$ cat src/rtl/pwm_capture_if.sv
// Signal bundle between a PWM input pin, the capture block and the control logic that reads results.
`timescale 1ns/1ps
interface pwm_capture_if #(
  parameter int CNT_W = 24
);
  logic             pwm_in;
  logic [CNT_W-1:0] high_time;
  logic [CNT_W-1:0] period;
  logic             meas_valid;
  logic             level_stuck;
  logic             stuck_level;

  modport master (
    output pwm_in,
    input  high_time,
    input  period,
    input  meas_valid,
    input  level_stuck,
    input  stuck_level
  );

  modport slave (
    input  pwm_in,
    output high_time,
    output period,
    output meas_valid,
    output level_stuck,
    output stuck_level
  );
endinterface

$ cat src/rtl/pwm_capture.sv
// Measures high time and period of an asynchronous PWM line in clk cycles and flags a line
// that has stopped toggling for TIMEOUT cycles.
`timescale 1ns/1ps
module pwm_capture #(
  parameter int          CNT_W   = 24,
  parameter int unsigned TIMEOUT = 10_000_000
) (
  input  logic         clk,
  input  logic         rst_n,
  pwm_capture_if.slave bus
);

  localparam logic [CNT_W-1:0] L_ONE     = {{(CNT_W-1){1'b0}}, 1'b1};
  localparam logic [CNT_W-1:0] L_TO_LAST = CNT_W'(TIMEOUT - 1);

  typedef enum logic [1:0] {
    S_SYNC = 2'd0,
    S_HIGH = 2'd1,
    S_LOW  = 2'd2
  } state_t;

  state_t           r_state;
  logic             r_s1;
  logic             r_s2;
  logic             r_s3;
  logic [CNT_W-1:0] r_hcnt;
  logic [CNT_W-1:0] r_pcnt;
  logic [CNT_W-1:0] r_high_time;
  logic [CNT_W-1:0] r_period;
  logic             r_meas_valid;
  logic             r_level_stuck;
  logic             r_stuck_level;

  logic w_rise;
  logic w_fall;
  logic w_timeout;

  assign w_rise    = r_s2 & ~r_s3;
  assign w_fall    = ~r_s2 & r_s3;
  // A rise on the last allowed count completes a valid period, so it beats the timeout.
  assign w_timeout = (r_pcnt == L_TO_LAST) && !w_rise;

  always_ff @(posedge clk or negedge rst_n) begin
    if (!rst_n) begin
      r_state       <= S_SYNC;
      r_s1          <= 1'b0;
      r_s2          <= 1'b0;
      r_s3          <= 1'b0;
      r_hcnt        <= '0;
      r_pcnt        <= '0;
      r_high_time   <= '0;
      r_period      <= '0;
      r_meas_valid  <= 1'b0;
      r_level_stuck <= 1'b0;
      r_stuck_level <= 1'b0;
    end else begin
      r_s1         <= bus.pwm_in;
      r_s2         <= r_s1;
      r_s3         <= r_s2;
      r_meas_valid <= 1'b0;

      if (w_timeout) begin
        r_level_stuck <= 1'b1;
        r_stuck_level <= r_s2;
        r_hcnt        <= '0;
        r_pcnt        <= '0;
        r_state       <= S_SYNC;
      end else begin
        case (r_state)
          S_SYNC: begin
            // First edge after reset or timeout only aligns us; the partial period is dropped.
            if (w_rise) begin
              r_hcnt  <= L_ONE;
              r_pcnt  <= L_ONE;
              r_state <= S_HIGH;
            end else begin
              r_pcnt <= r_pcnt + L_ONE;
            end
          end
          S_HIGH: begin
            r_pcnt <= r_pcnt + L_ONE;
            if (w_fall) begin
              r_state <= S_LOW;
            end else begin
              r_hcnt <= r_hcnt + L_ONE;
            end
          end
          S_LOW: begin
            if (w_rise) begin
              r_high_time   <= r_hcnt;
              r_period      <= r_pcnt;
              r_meas_valid  <= 1'b1;
              r_level_stuck <= 1'b0;
              r_hcnt        <= L_ONE;
              r_pcnt        <= L_ONE;
              r_state       <= S_HIGH;
            end else begin
              r_pcnt <= r_pcnt + L_ONE;
            end
          end
          default: begin
            r_hcnt  <= '0;
            r_pcnt  <= '0;
            r_state <= S_SYNC;
          end
        endcase
      end
    end
  end

  assign bus.high_time   = r_high_time;
  assign bus.period      = r_period;
  assign bus.meas_valid  = r_meas_valid;
  assign bus.level_stuck = r_level_stuck;
  assign bus.stuck_level = r_stuck_level;

endmodule

$ cat src/flat_wrapper.sv
// flat-port wrapper written by rule: the top's interface ports become plain ports
module pwm_capture_flat 
#(
  parameter int          CNT_W   = 24,
  parameter int unsigned TIMEOUT = 10_000_000
)
  (clk, rst_n, bus_pwm_in, bus_high_time, bus_period, bus_meas_valid, bus_level_stuck, bus_stuck_level);
  pwm_capture_if #(.CNT_W(CNT_W)) bus_i ();
  input  logic clk;
  input  logic rst_n;
  input wire logic [$bits(bus_i.pwm_in)-1:0] bus_pwm_in;
  output wire logic [$bits(bus_i.high_time)-1:0] bus_high_time;
  output wire logic [$bits(bus_i.period)-1:0] bus_period;
  output wire logic [$bits(bus_i.meas_valid)-1:0] bus_meas_valid;
  output wire logic [$bits(bus_i.level_stuck)-1:0] bus_level_stuck;
  output wire logic [$bits(bus_i.stuck_level)-1:0] bus_stuck_level;
  assign bus_i.pwm_in = bus_pwm_in;
  assign bus_high_time = bus_i.high_time;
  assign bus_period = bus_i.period;
  assign bus_meas_valid = bus_i.meas_valid;
  assign bus_level_stuck = bus_i.level_stuck;
  assign bus_stuck_level = bus_i.stuck_level;
  pwm_capture #(.CNT_W(CNT_W), .TIMEOUT(TIMEOUT)) u_core (.clk(clk), .rst_n(rst_n), .bus(bus_i));
endmodule
$ cat config.mk
export PLATFORM = ihp-sg13g2
export DESIGN_NAME = pwm_capture_flat
export DESIGN_NICKNAME = d
export VERILOG_FILES = /design/src/rtl/pwm_capture_if.sv /design/src/rtl/pwm_capture.sv /design/src/flat_wrapper.sv
export SDC_FILE = /design/constraint.sdc
export NUM_CORES = 1
export LEC_CHECK = 0
export BUFFER_PORTS_ARGS = -buffer_cell sg13g2_buf_2
export CORE_UTILIZATION = 30
export DETAILED_ROUTE_END_ITERATION = 16
export PLACE_DENSITY = 0.49
export SLEW_MARGIN = 20
export SYNTH_ARGS = -nofsm -noshare
export SYNTH_HDL_FRONTEND = slang
export SYNTH_SLANG_ARGS = --single-unit
$ cat constraint.sdc
create_clock -name clk -period 1.5 [get_ports clk]
set_input_delay 0.15 -clock clk [delete_from_list [all_inputs] [get_ports clk]]
set_output_delay 0.15 -clock clk [all_outputs]
set_load 0.01 [all_outputs]
==> results of run 1 <==
==> kinds of logic (layout without fill, tap and decap cells) <==
group,count (synthesis),after routing,synth area share (%)
flip-flops,104,104,59.3
buffers and inverters,41,143,3.82
AND/OR/NAND/NOR,179,179,18.9
multiplexers,42,42,8.87
XOR/XNOR,38,38,6.42
AO/OA/AOI/OAI,24,24,2.68
==> where the power goes <==
group,switching [mW],total [mW],internal (mW)
registers,0.103,4.16,4.06
clock network,0.819,2.43,1.61
logic,0.437,0.741,0.304
total,1.36,7.33,5.97
==> layout by cell type, fill, tap and decap left out <==
| master | synthesis | routed |
|---|---|---|
| dfrbpq_1 | 104 | 104 |
| buf_2 | 8 | 59 |
| nor2_1 | 48 | 48 |
| buf_1 | 17 | 44 |
| mux2_1 | 42 | 42 |
| nand2_1 | 30 | 30 |
| nand4_1 | 28 | 28 |
| nand3_1 | 21 | 21 |
| inv_1 | 12 | 20 |
| xor2_1 | 20 | 20 |
| xnor2_1 | 18 | 18 |
| o21ai_1 | 17 | 17 |
| buf_16 | 0 | 16 |
| nor3_1 | 9 | 9 |
| nor4_1 | 8 | 8 |
| and2_1 | 7 | 7 |
| nand2b_1 | 6 | 6 |
| or2_1 | 5 | 5 |
| nor2b_1 | 4 | 4 |
| a21oi_1 | 3 | 3 |
| and4_1 | 3 | 3 |
| or4_1 | 2 | 2 |
| nor4_2 | 2 | 2 |
| nand2_2 | 2 | 2 |
| or3_1 | 2 | 2 |
| a22oi_1 | 2 | 2 |
| buf_4 | 3 | 2 |
| a21o_1 | 1 | 1 |
| a21oi_2 | 1 | 1 |
| nor3_2 | 1 | 1 |
| nand3b_1 | 1 | 1 |
| buf_8 | 1 | 1 |
| dlygate4sd3_1 | 0 | 1 |
==> routing by layer <==
layer / vias to the layer above / routed length, µm / global-route usage, % / part of all wire (%)
Metal4: 0 / 43 / 0 / 0.29
Metal3: 11 / 7520 / 8.95 / 51
Metal2: 1511 / 7310 / 11.2 / 49
Metal5: - / 0 / 0 / 0
Metal1: 1757 / - / - / -
==> synthesized netlist by cell type, drive strengths merged <==
cell type / count
dfrbpq: 104
nor2: 48
mux2: 42
nand2: 32
buf: 29
nand4: 28
nand3: 21
xor2: 20
xnor2: 18
o21ai: 17
inv: 12
nor3: 10
nor4: 10
and2: 7
nand2b: 6
or2: 5
a21oi: 4
nor2b: 4
and4: 3
a22oi: 2
or3: 2
or4: 2
a21o: 1
nand3b: 1
==> layout make-up <==
| class | count | area, µm² |
|---|---|---|
| sequential | 104 | 5090 |
| multi-input combinational | 283 | 3170 |
| clock inverter | 8 | 43.5 |
| inverter | 12 | 65.3 |
| timing repair buffer | 106 | 900 |
| clock buffer | 17 | 749 |
| fill | 1766 | 18000 |
==> registers in the layout, indices dropped and copies added (netlist names) <==
| signal | flops |
|---|---|
| u_core.bus.period | 24 |
| u_core.bus.stuck_level | 1 |
| u_core.bus.meas_valid | 1 |
| u_core.r_s2 | 1 |
| u_core.bus.level_stuck | 1 |
| u_core.r_state | 2 |
| u_core.r_pcnt | 24 |
| u_core.r_s3 | 1 |
| u_core.bus.high_time | 24 |
| u_core.r_s1 | 1 |
| u_core.r_hcnt | 24 |
==> critical path: stages, from the launching register on <==
cell and delay [ns]:
dfrbpq_1 0.22, nand4_1 0.12, buf_1 0.13, or4_1 0.33
nor4_2 0.21, nand2_2 0.09, mux2_1 0.13
==> repair_timing <==
action | 4_1_cts | 5_1_grt
endpoints found under the hold margin | 1 | 0
hold buffers | 1 | 0
resized for setup | 0 | 0
==> final timing paths <==
path                                        from                 to  slack (ns)  depth (start not counted)
worst max-delay path            u_core.r_pcnt[1]  u_core.r_pcnt[22]        0.15                          6
worst min-delay path                       rst_n  u_core.r_hcnt[13]        0.10                          1
worst max register to register  u_core.r_pcnt[1]  u_core.r_pcnt[22]        0.15                          6
worst min register to register       u_core.r_s1        u_core.r_s2        0.19                          0
max in group asynchronous                  rst_n   u_core.r_hcnt[7]        0.89                          3
min in group clk                     u_core.r_s1        u_core.r_s2        0.19                          0
==> results.toml, run 1 <==
[status]
outcome = "finished, violations left"
violations = "fanout limit"

[global_routing]
grt_pass1_wl_um = 23600
grt_pass1_vias = 3641
grt_max_degree = 17
track_usage_pct = 4.99
overflow = 0
antenna_found_initial = 0

[finish]
nNetsFinal = 527
instances_no_fill = 530
utilization_pct = 35.8
drive_gt1_share_pct = 15.8
design_area_um2 = 10000
area.growth.synth_to_final_pct = 16.6
diodes = 0

[clock_network]
clock_path_buffers = 2
clk_pin_slew_ns = 0.03
cts_buffers = 17
cts_sinks = 104
cts_setup_buffers = 0
cts-root-buf = "buf_8"
h-tree-depth = 4
cts_tree = "built"
insertion_delay_ns = 0.30

[power_and_ir_drop]
p_leak_nw = 1180
vdd_ir_drop_max_mv = 5.01
p_total_mw = 7.33
p_per_area_nw_per_um2 = 732

[placed_design]
dpl_cell_area_um2 = 9210
port_buffers = 53
place_ws_ns = 0.145
place_inst = 504
place.gp.congestion = 0.483
dpl.hpwl_um = 11300

[sta]
fmax_ghz = 0.742
timing.final.crit_share_pct = 89.8
min_period_ns = 1.35
fin_skew_ns = 0.00411
slew_headroom_pct = 86.7
worst_pin_slew_ns = 0.333
slew_viol_final = 0
setup_violations = 0
setup_ws_ns = 0.153
rsz0062_at_grt = "no"
holdWs_ns = 0.102
finalSetupTns_ns = 0
hold_viol = 0
fanout_violations = 1

[floorplanning]
dieHeight_um = 204
taps = 0
dieArea_um2 = 41700
fp.coreArea_um2 = 28000
initial_core_util_pct = 30.7
num_io_pins = 54
die_x_um = 204
num_rows = 44

[logic_synthesis]
ys_seq_area_share_pct = 59.3
synth_top_area_share_pct = 59.3
synth_cell_types = 31
synth.avg_cell_area_um2 = 20.1
yosysWarnings = 1
yosysTopAreaCell = "dfrbpq_1"
synth-seq-cells = 104
syn_area_um2 = 8590
syn_inst = 428
synth_fp_nets = 431
yosys-top-cells-area = "dfrbpq_1 59%, mux2_1 8.9%, nor2_1 4.1%, nand4_1 3.5%, xor2_1 3.4%"

[routing]
vias_per_cell = 6.19
drc_errors = 0
wl_per_cell_um = 28.1
route.final.wire_length_um = 14900
ant_nets = 0
vias = 3279
drt-pass1-iter-count = 4
first_iter_violations = 120

[worst_setup_path]
arrival_ns = 1.53
path_max_fanout = 8
critical_path_class = "reg2reg"
crit_path_end_kind = "register"
start_kind = "register"
cp.required_ns = 1.68

[min_path]
hp-class = "in2async"

[run]
maxCapViolations = 0
No activity file was read; power rests on OpenSTA's default activity.
==> run 2, diff against run 1 <==
Settings changed: CTS_BUF_LIST set to sg13g2_buf_8.
==> results.toml, run 2 (synthesis results as in run 1) <==
[floorplanning]
initial_core_util_pct = 30.7
num_io_pins = 54
num_rows = 44
dieHeight_um = 204
dieArea_um2 = 41700
taps = 0
fp.coreArea_um2 = 28000
die_x_um = 204

[sta]
fmax_ghz = 0.745
timing.final.crit_share_pct = 89.5
slew_viol_final = 0
holdWs_ns = 0.161
fin_skew_ns = 0.00447
min_period_ns = 1.34
slew_headroom_pct = 86.8
hold_viol = 0
rsz0062_at_grt = "no"
worst_pin_slew_ns = 0.332
finalSetupTns_ns = 0
setup_violations = 0
fanout_violations = 1

[finish]
final_cell_mix = "104 x dfrbpq_1, 59 x buf_2, 48 x nor2_1"
area.growth.synth_to_final_pct = 12.6
diodes = 0
instances_no_fill = 530
drive_gt1_share_pct = 15.8
nNetsFinal = 527
design_area_um2 = 9670
layout_commonest_cell = "dfrbpq_1"

[power_and_ir_drop]
p_per_area_nw_per_um2 = 665
p_leak_nw = 1190
p_total_mw = 6.43
vdd_ir_drop_max_mv = 5.11

[routing]
vias = 3294
first_iter_violations = 142
wl_per_cell_um = 28.1
ant_nets = 0
vias_per_cell = 6.22
drt-pass1-iter-count = 4
drc_errors = 0
route.final.wire_length_um = 14900

[global_routing]
antenna_found_initial = 0
track_usage_pct = 4.98
grt_max_degree = 17
overflow = 0
grt_pass1_wl_um = 23600
grt_pass1_vias = 3622

[worst_setup_path]
crit_family = "simple AND/OR/NAND/NOR gates"
slowest_delay_ns = 0.33
crit_chain = "nand4_1, buf_1, or4_1, nor4_2, nand2_2, mux2_1"
critPathBufInv = 1
start_kind = "register"
reg2reg_slack_ns = 0.16
arrival_ns = 1.46
path_max_fanout = 8
crit_slowest_cell = "or4_1"
cp.required_ns = 1.62
critical_path_class = "reg2reg"
crit_path_end_kind = "register"

[clock_network]
cts-root-buf = "buf_8"
cts_setup_buffers = 0
cts_tree = "built"
clk_pin_slew_ns = 0.03
cts_sinks = 104
cts_buffers = 17
insertion_delay_ns = 0.24
cts_resized = 0
h-tree-depth = 4
clock_path_buffers = 2

[min_path]
hp-class = "in2async"

[status]
violations = "fanout limit"
outcome = "finished, violations left"

[placed_design]
place_inst = 504
dpl.hpwl_um = 11300
port_buffers = 53
dpl_cell_area_um2 = 9210
place.gp.congestion = 0.483

[run]
maxCapViolations = 0
## run 2: cell count changes in the layout (fill, tap and decap cells not counted)
cell / change
buf_8: +16
buf_16: -16
## run 2: timing repair
item	CTS	global route
hold endpoints to repair	1	0
hold buffers	1	0
setup endpoints to repair	0	0
## run 2: path summary, 6_finish.rpt
kind | endpoint | cells after the start | start
min in group clk | u_core.r_s2 | 0 | u_core.r_s1
min | u_core.r_hcnt[13] | 1 | rst_n
max in group asynchronous | u_core.r_hcnt[7] | 3 | rst_n
max reg2reg | u_core.r_pcnt[22] | 6 | u_core.r_pcnt[1]
min reg2reg | u_core.r_s2 | 0 | u_core.r_s1
max | u_core.r_pcnt[22] | 6 | u_core.r_pcnt[1]
## run 2: routing by layer
metal	routed length, µm	part of all wire (%)	global-route usage [%]	vias to the layer above
Metal1	-	-	-	1761
Metal5	0	0	0	-
Metal3	7500	50	8.83	10
Metal4	29	0.19	0	0
Metal2	7360	49	11.3	1523
## run 2: final cells by class
class / count / area [µm²]
Clock inverter: 8 / 43.5
Timing Repair Buffer: 106 / 900
Sequential cell: 104 / 5090
Fill cell: 1792 / 18400
Inverter: 12 / 65.3
Multi-Input combinational cell: 283 / 3170
Clock buffer: 17 / 401
## run 2: power by group
group	internal (mW)	switching, mW	total [mW]
clock network	0.843	0.689	1.53
registers	4.05	0.103	4.16
logic	0.304	0.436	0.740
## run 2: stage by stage
step           util [%]  setup slack, ns
3_3_place_gp       32.9            0.169
4_1_cts            34.5            0.131
5_1_grt            34.5           0.0179
3_5_place_dp       32.9            0.145
2_1_floorplan         -            0.221
6_report           34.5            0.158
## run 2: worst register-to-register path: stages, from the launching register on
cell and delay (ns):
dfrbpq_1 0.22, nand4_1 0.12, buf_1 0.13, or4_1 0.33
nor4_2 0.21, nand2_2 0.09, mux2_1 0.13
==> run 3, diff against run 2 <==
Settings changed: GPL_TIMING_DRIVEN set to 0.
==> results.toml, run 3 (synthesis results as in run 1) <==
[status]
outcome = "finished, violations left"
violations = "fanout limit"

[sta]
worst_pin_slew_ns = 0.374
rsz0062_at_grt = "no"
slew_headroom_pct = 85.1
fanout_violations = 1
min_period_ns = 1.44
timing.final.crit_share_pct = 96.0
setup_ws_ns = 0.0606
setup_violations = 0
fmax_ghz = 0.695
slew_viol_final = 0
hold_viol = 0
fin_skew_ns = 0.00314
finalSetupTns_ns = 0

[worst_setup_path]
crit_path_end_kind = "register"
arrival_ns = 1.56
endpoint = "u_core.r_pcnt[22]"
r2r-start = "u_core.r_pcnt[0]"
critical_path_class = "reg2reg"
start_kind = "register"
path_max_fanout = 8
crit_slowest_cell = "or4_1"
reg2reg_slack_ns = 0.06
cp.required_ns = 1.62
slowest_delay_ns = 0.22
crit_family = "simple AND/OR/NAND/NOR gates"
cp.depth = 8
crit_chain = "buf_8, nand4_1, buf_1, or4_1, buf_4, nor4_2, nand2_2, mux2_1"
critPathLaunch = "u_core.r_pcnt[0]"
reg2reg_depth = 8
critPathBufInv = 3
reg2reg_to = "u_core.r_pcnt[22]"

[placed_design]
place.gp.congestion = 0.489
port_buffers = 53
dpl_cell_area_um2 = 9310
dpl.hpwl_um = 12300
place_ws_ns = -0.231

[clock_network]
clk_pin_slew_ns = 0.03
clock_path_buffers = 2
insertion_delay_ns = 0.23
cts_tree = "built"
cts-root-buf = "buf_8"
h-tree-depth = 4
cts_sinks = 104
cts_buffers = 17

[power_and_ir_drop]
p_total_mw = 6.53
p_per_area_nw_per_um2 = 659
vdd_ir_drop_max_mv = 7.16
p_leak_nw = 1180

[global_routing]
antenna_found_initial = 0
grt_max_degree = 17
track_usage_pct = 5.39
grt_pass1_vias = 3677
overflow = 0
grt_pass1_wl_um = 25200

[routing]
vias = 3452
route.final.wire_length_um = 16400
ant_nets = 0
drt-pass1-iter-count = 4
wl_per_cell_um = 29.9
vias_per_cell = 6.30
first_iter_violations = 150
drc_errors = 0

[finish]
design_area_um2 = 9910
utilization_pct = 35.4
diodes = 0
nNetsFinal = 545
final_cell_mix = "104 x dfrbpq_1, 71 x buf_2, 47 x nor2_1"
fill_cells = 1773
layout_commonest_cell = "dfrbpq_1"
area.growth.synth_to_final_pct = 15.4
drive_gt1_share_pct = 19.9

[floorplanning]
dieHeight_um = 204
fp.coreArea_um2 = 28000
die_x_um = 204
initial_core_util_pct = 30.7
dieArea_um2 = 41700
num_rows = 44
taps = 0
num_io_pins = 54

[run]
maxCapViolations = 0

[min_path]
hp-class = "reg2reg"
## run 3: cell count changes in the layout (fill, tap and decap cells not counted), moves of 2 or more
cell     before  now
buf_4         2    8
nor2b_1       4    2
buf_2        59   71
nor2b_2       0    2
## run 3: metrics by stage
stage / hold slack, ns / instances
after floorplan: 0.182 / 428
after global placement: 0.187 / 481
after detailed placement: 0.190 / 514
after CTS: 0.203 / 544
after global routing: 0.210 / 548
final: 0.201 / 548
## run 3: layer usage
metal	global-route usage, %	wire [µm]
Metal5	0	2
Metal4	0.0107	279
Metal3	9.39	8070
Metal2	12.4	8040
## run 3: worst min path at each step
stage	from	endpoint	slack (ns)	depth (start not counted)
2_1_floorplan	bus_pwm_in	u_core.r_s1	0.18	0
3_3_place_gp	u_core.r_s1	u_core.r_s2	0.19	0
3_5_place_dp	u_core.r_s1	u_core.r_s2	0.19	0
4_1_cts	u_core.r_s2	u_core.r_s3	0.20	0
5_1_grt	u_core.r_s1	u_core.r_s2	0.21	0
6_report	u_core.r_s1	u_core.r_s2	0.20	0
## run 3: what timing repair did
action / in CTS / in global routing
hold endpoints to repair: 1 / 0
setup buffers: 4 / 6
resized for setup: 6 / 15
gates cloned: 0 / 0
setup endpoints to repair: 53 / 63
hold buffers: 1 / 0
pin swaps: 2 / 5
## run 3: cell type report
cell class	instances	area [µm²]	area share, %
multi-input cells	283	3190	32.2
inverters	12	67.1	0.678
clock buffers	17	401	4.05
clock inverters	8	43.5	0.439
plain buffers	27	249	2.51
repair buffers	97	864	8.72
flip-flops and latches	104	5090	51.4
## run 3: worst reg2reg max path: cells and delay by family (launching register included)
family	cells	stage delay [ns]
buffers and inverters	3	0.34
flip-flops	1	0.19
multiplexers	1	0.13
AND/OR/NAND/NOR	4	0.67
## run 3: power breakdown
part / total, mW / internal [mW] / switching [mW]
logic: 0.853 / 0.363 / 0.491
registers: 4.15 / 4.05 / 0.0926
clock network: 1.53 / 0.843 / 0.683
total: 6.53 / 5.26 / 1.27
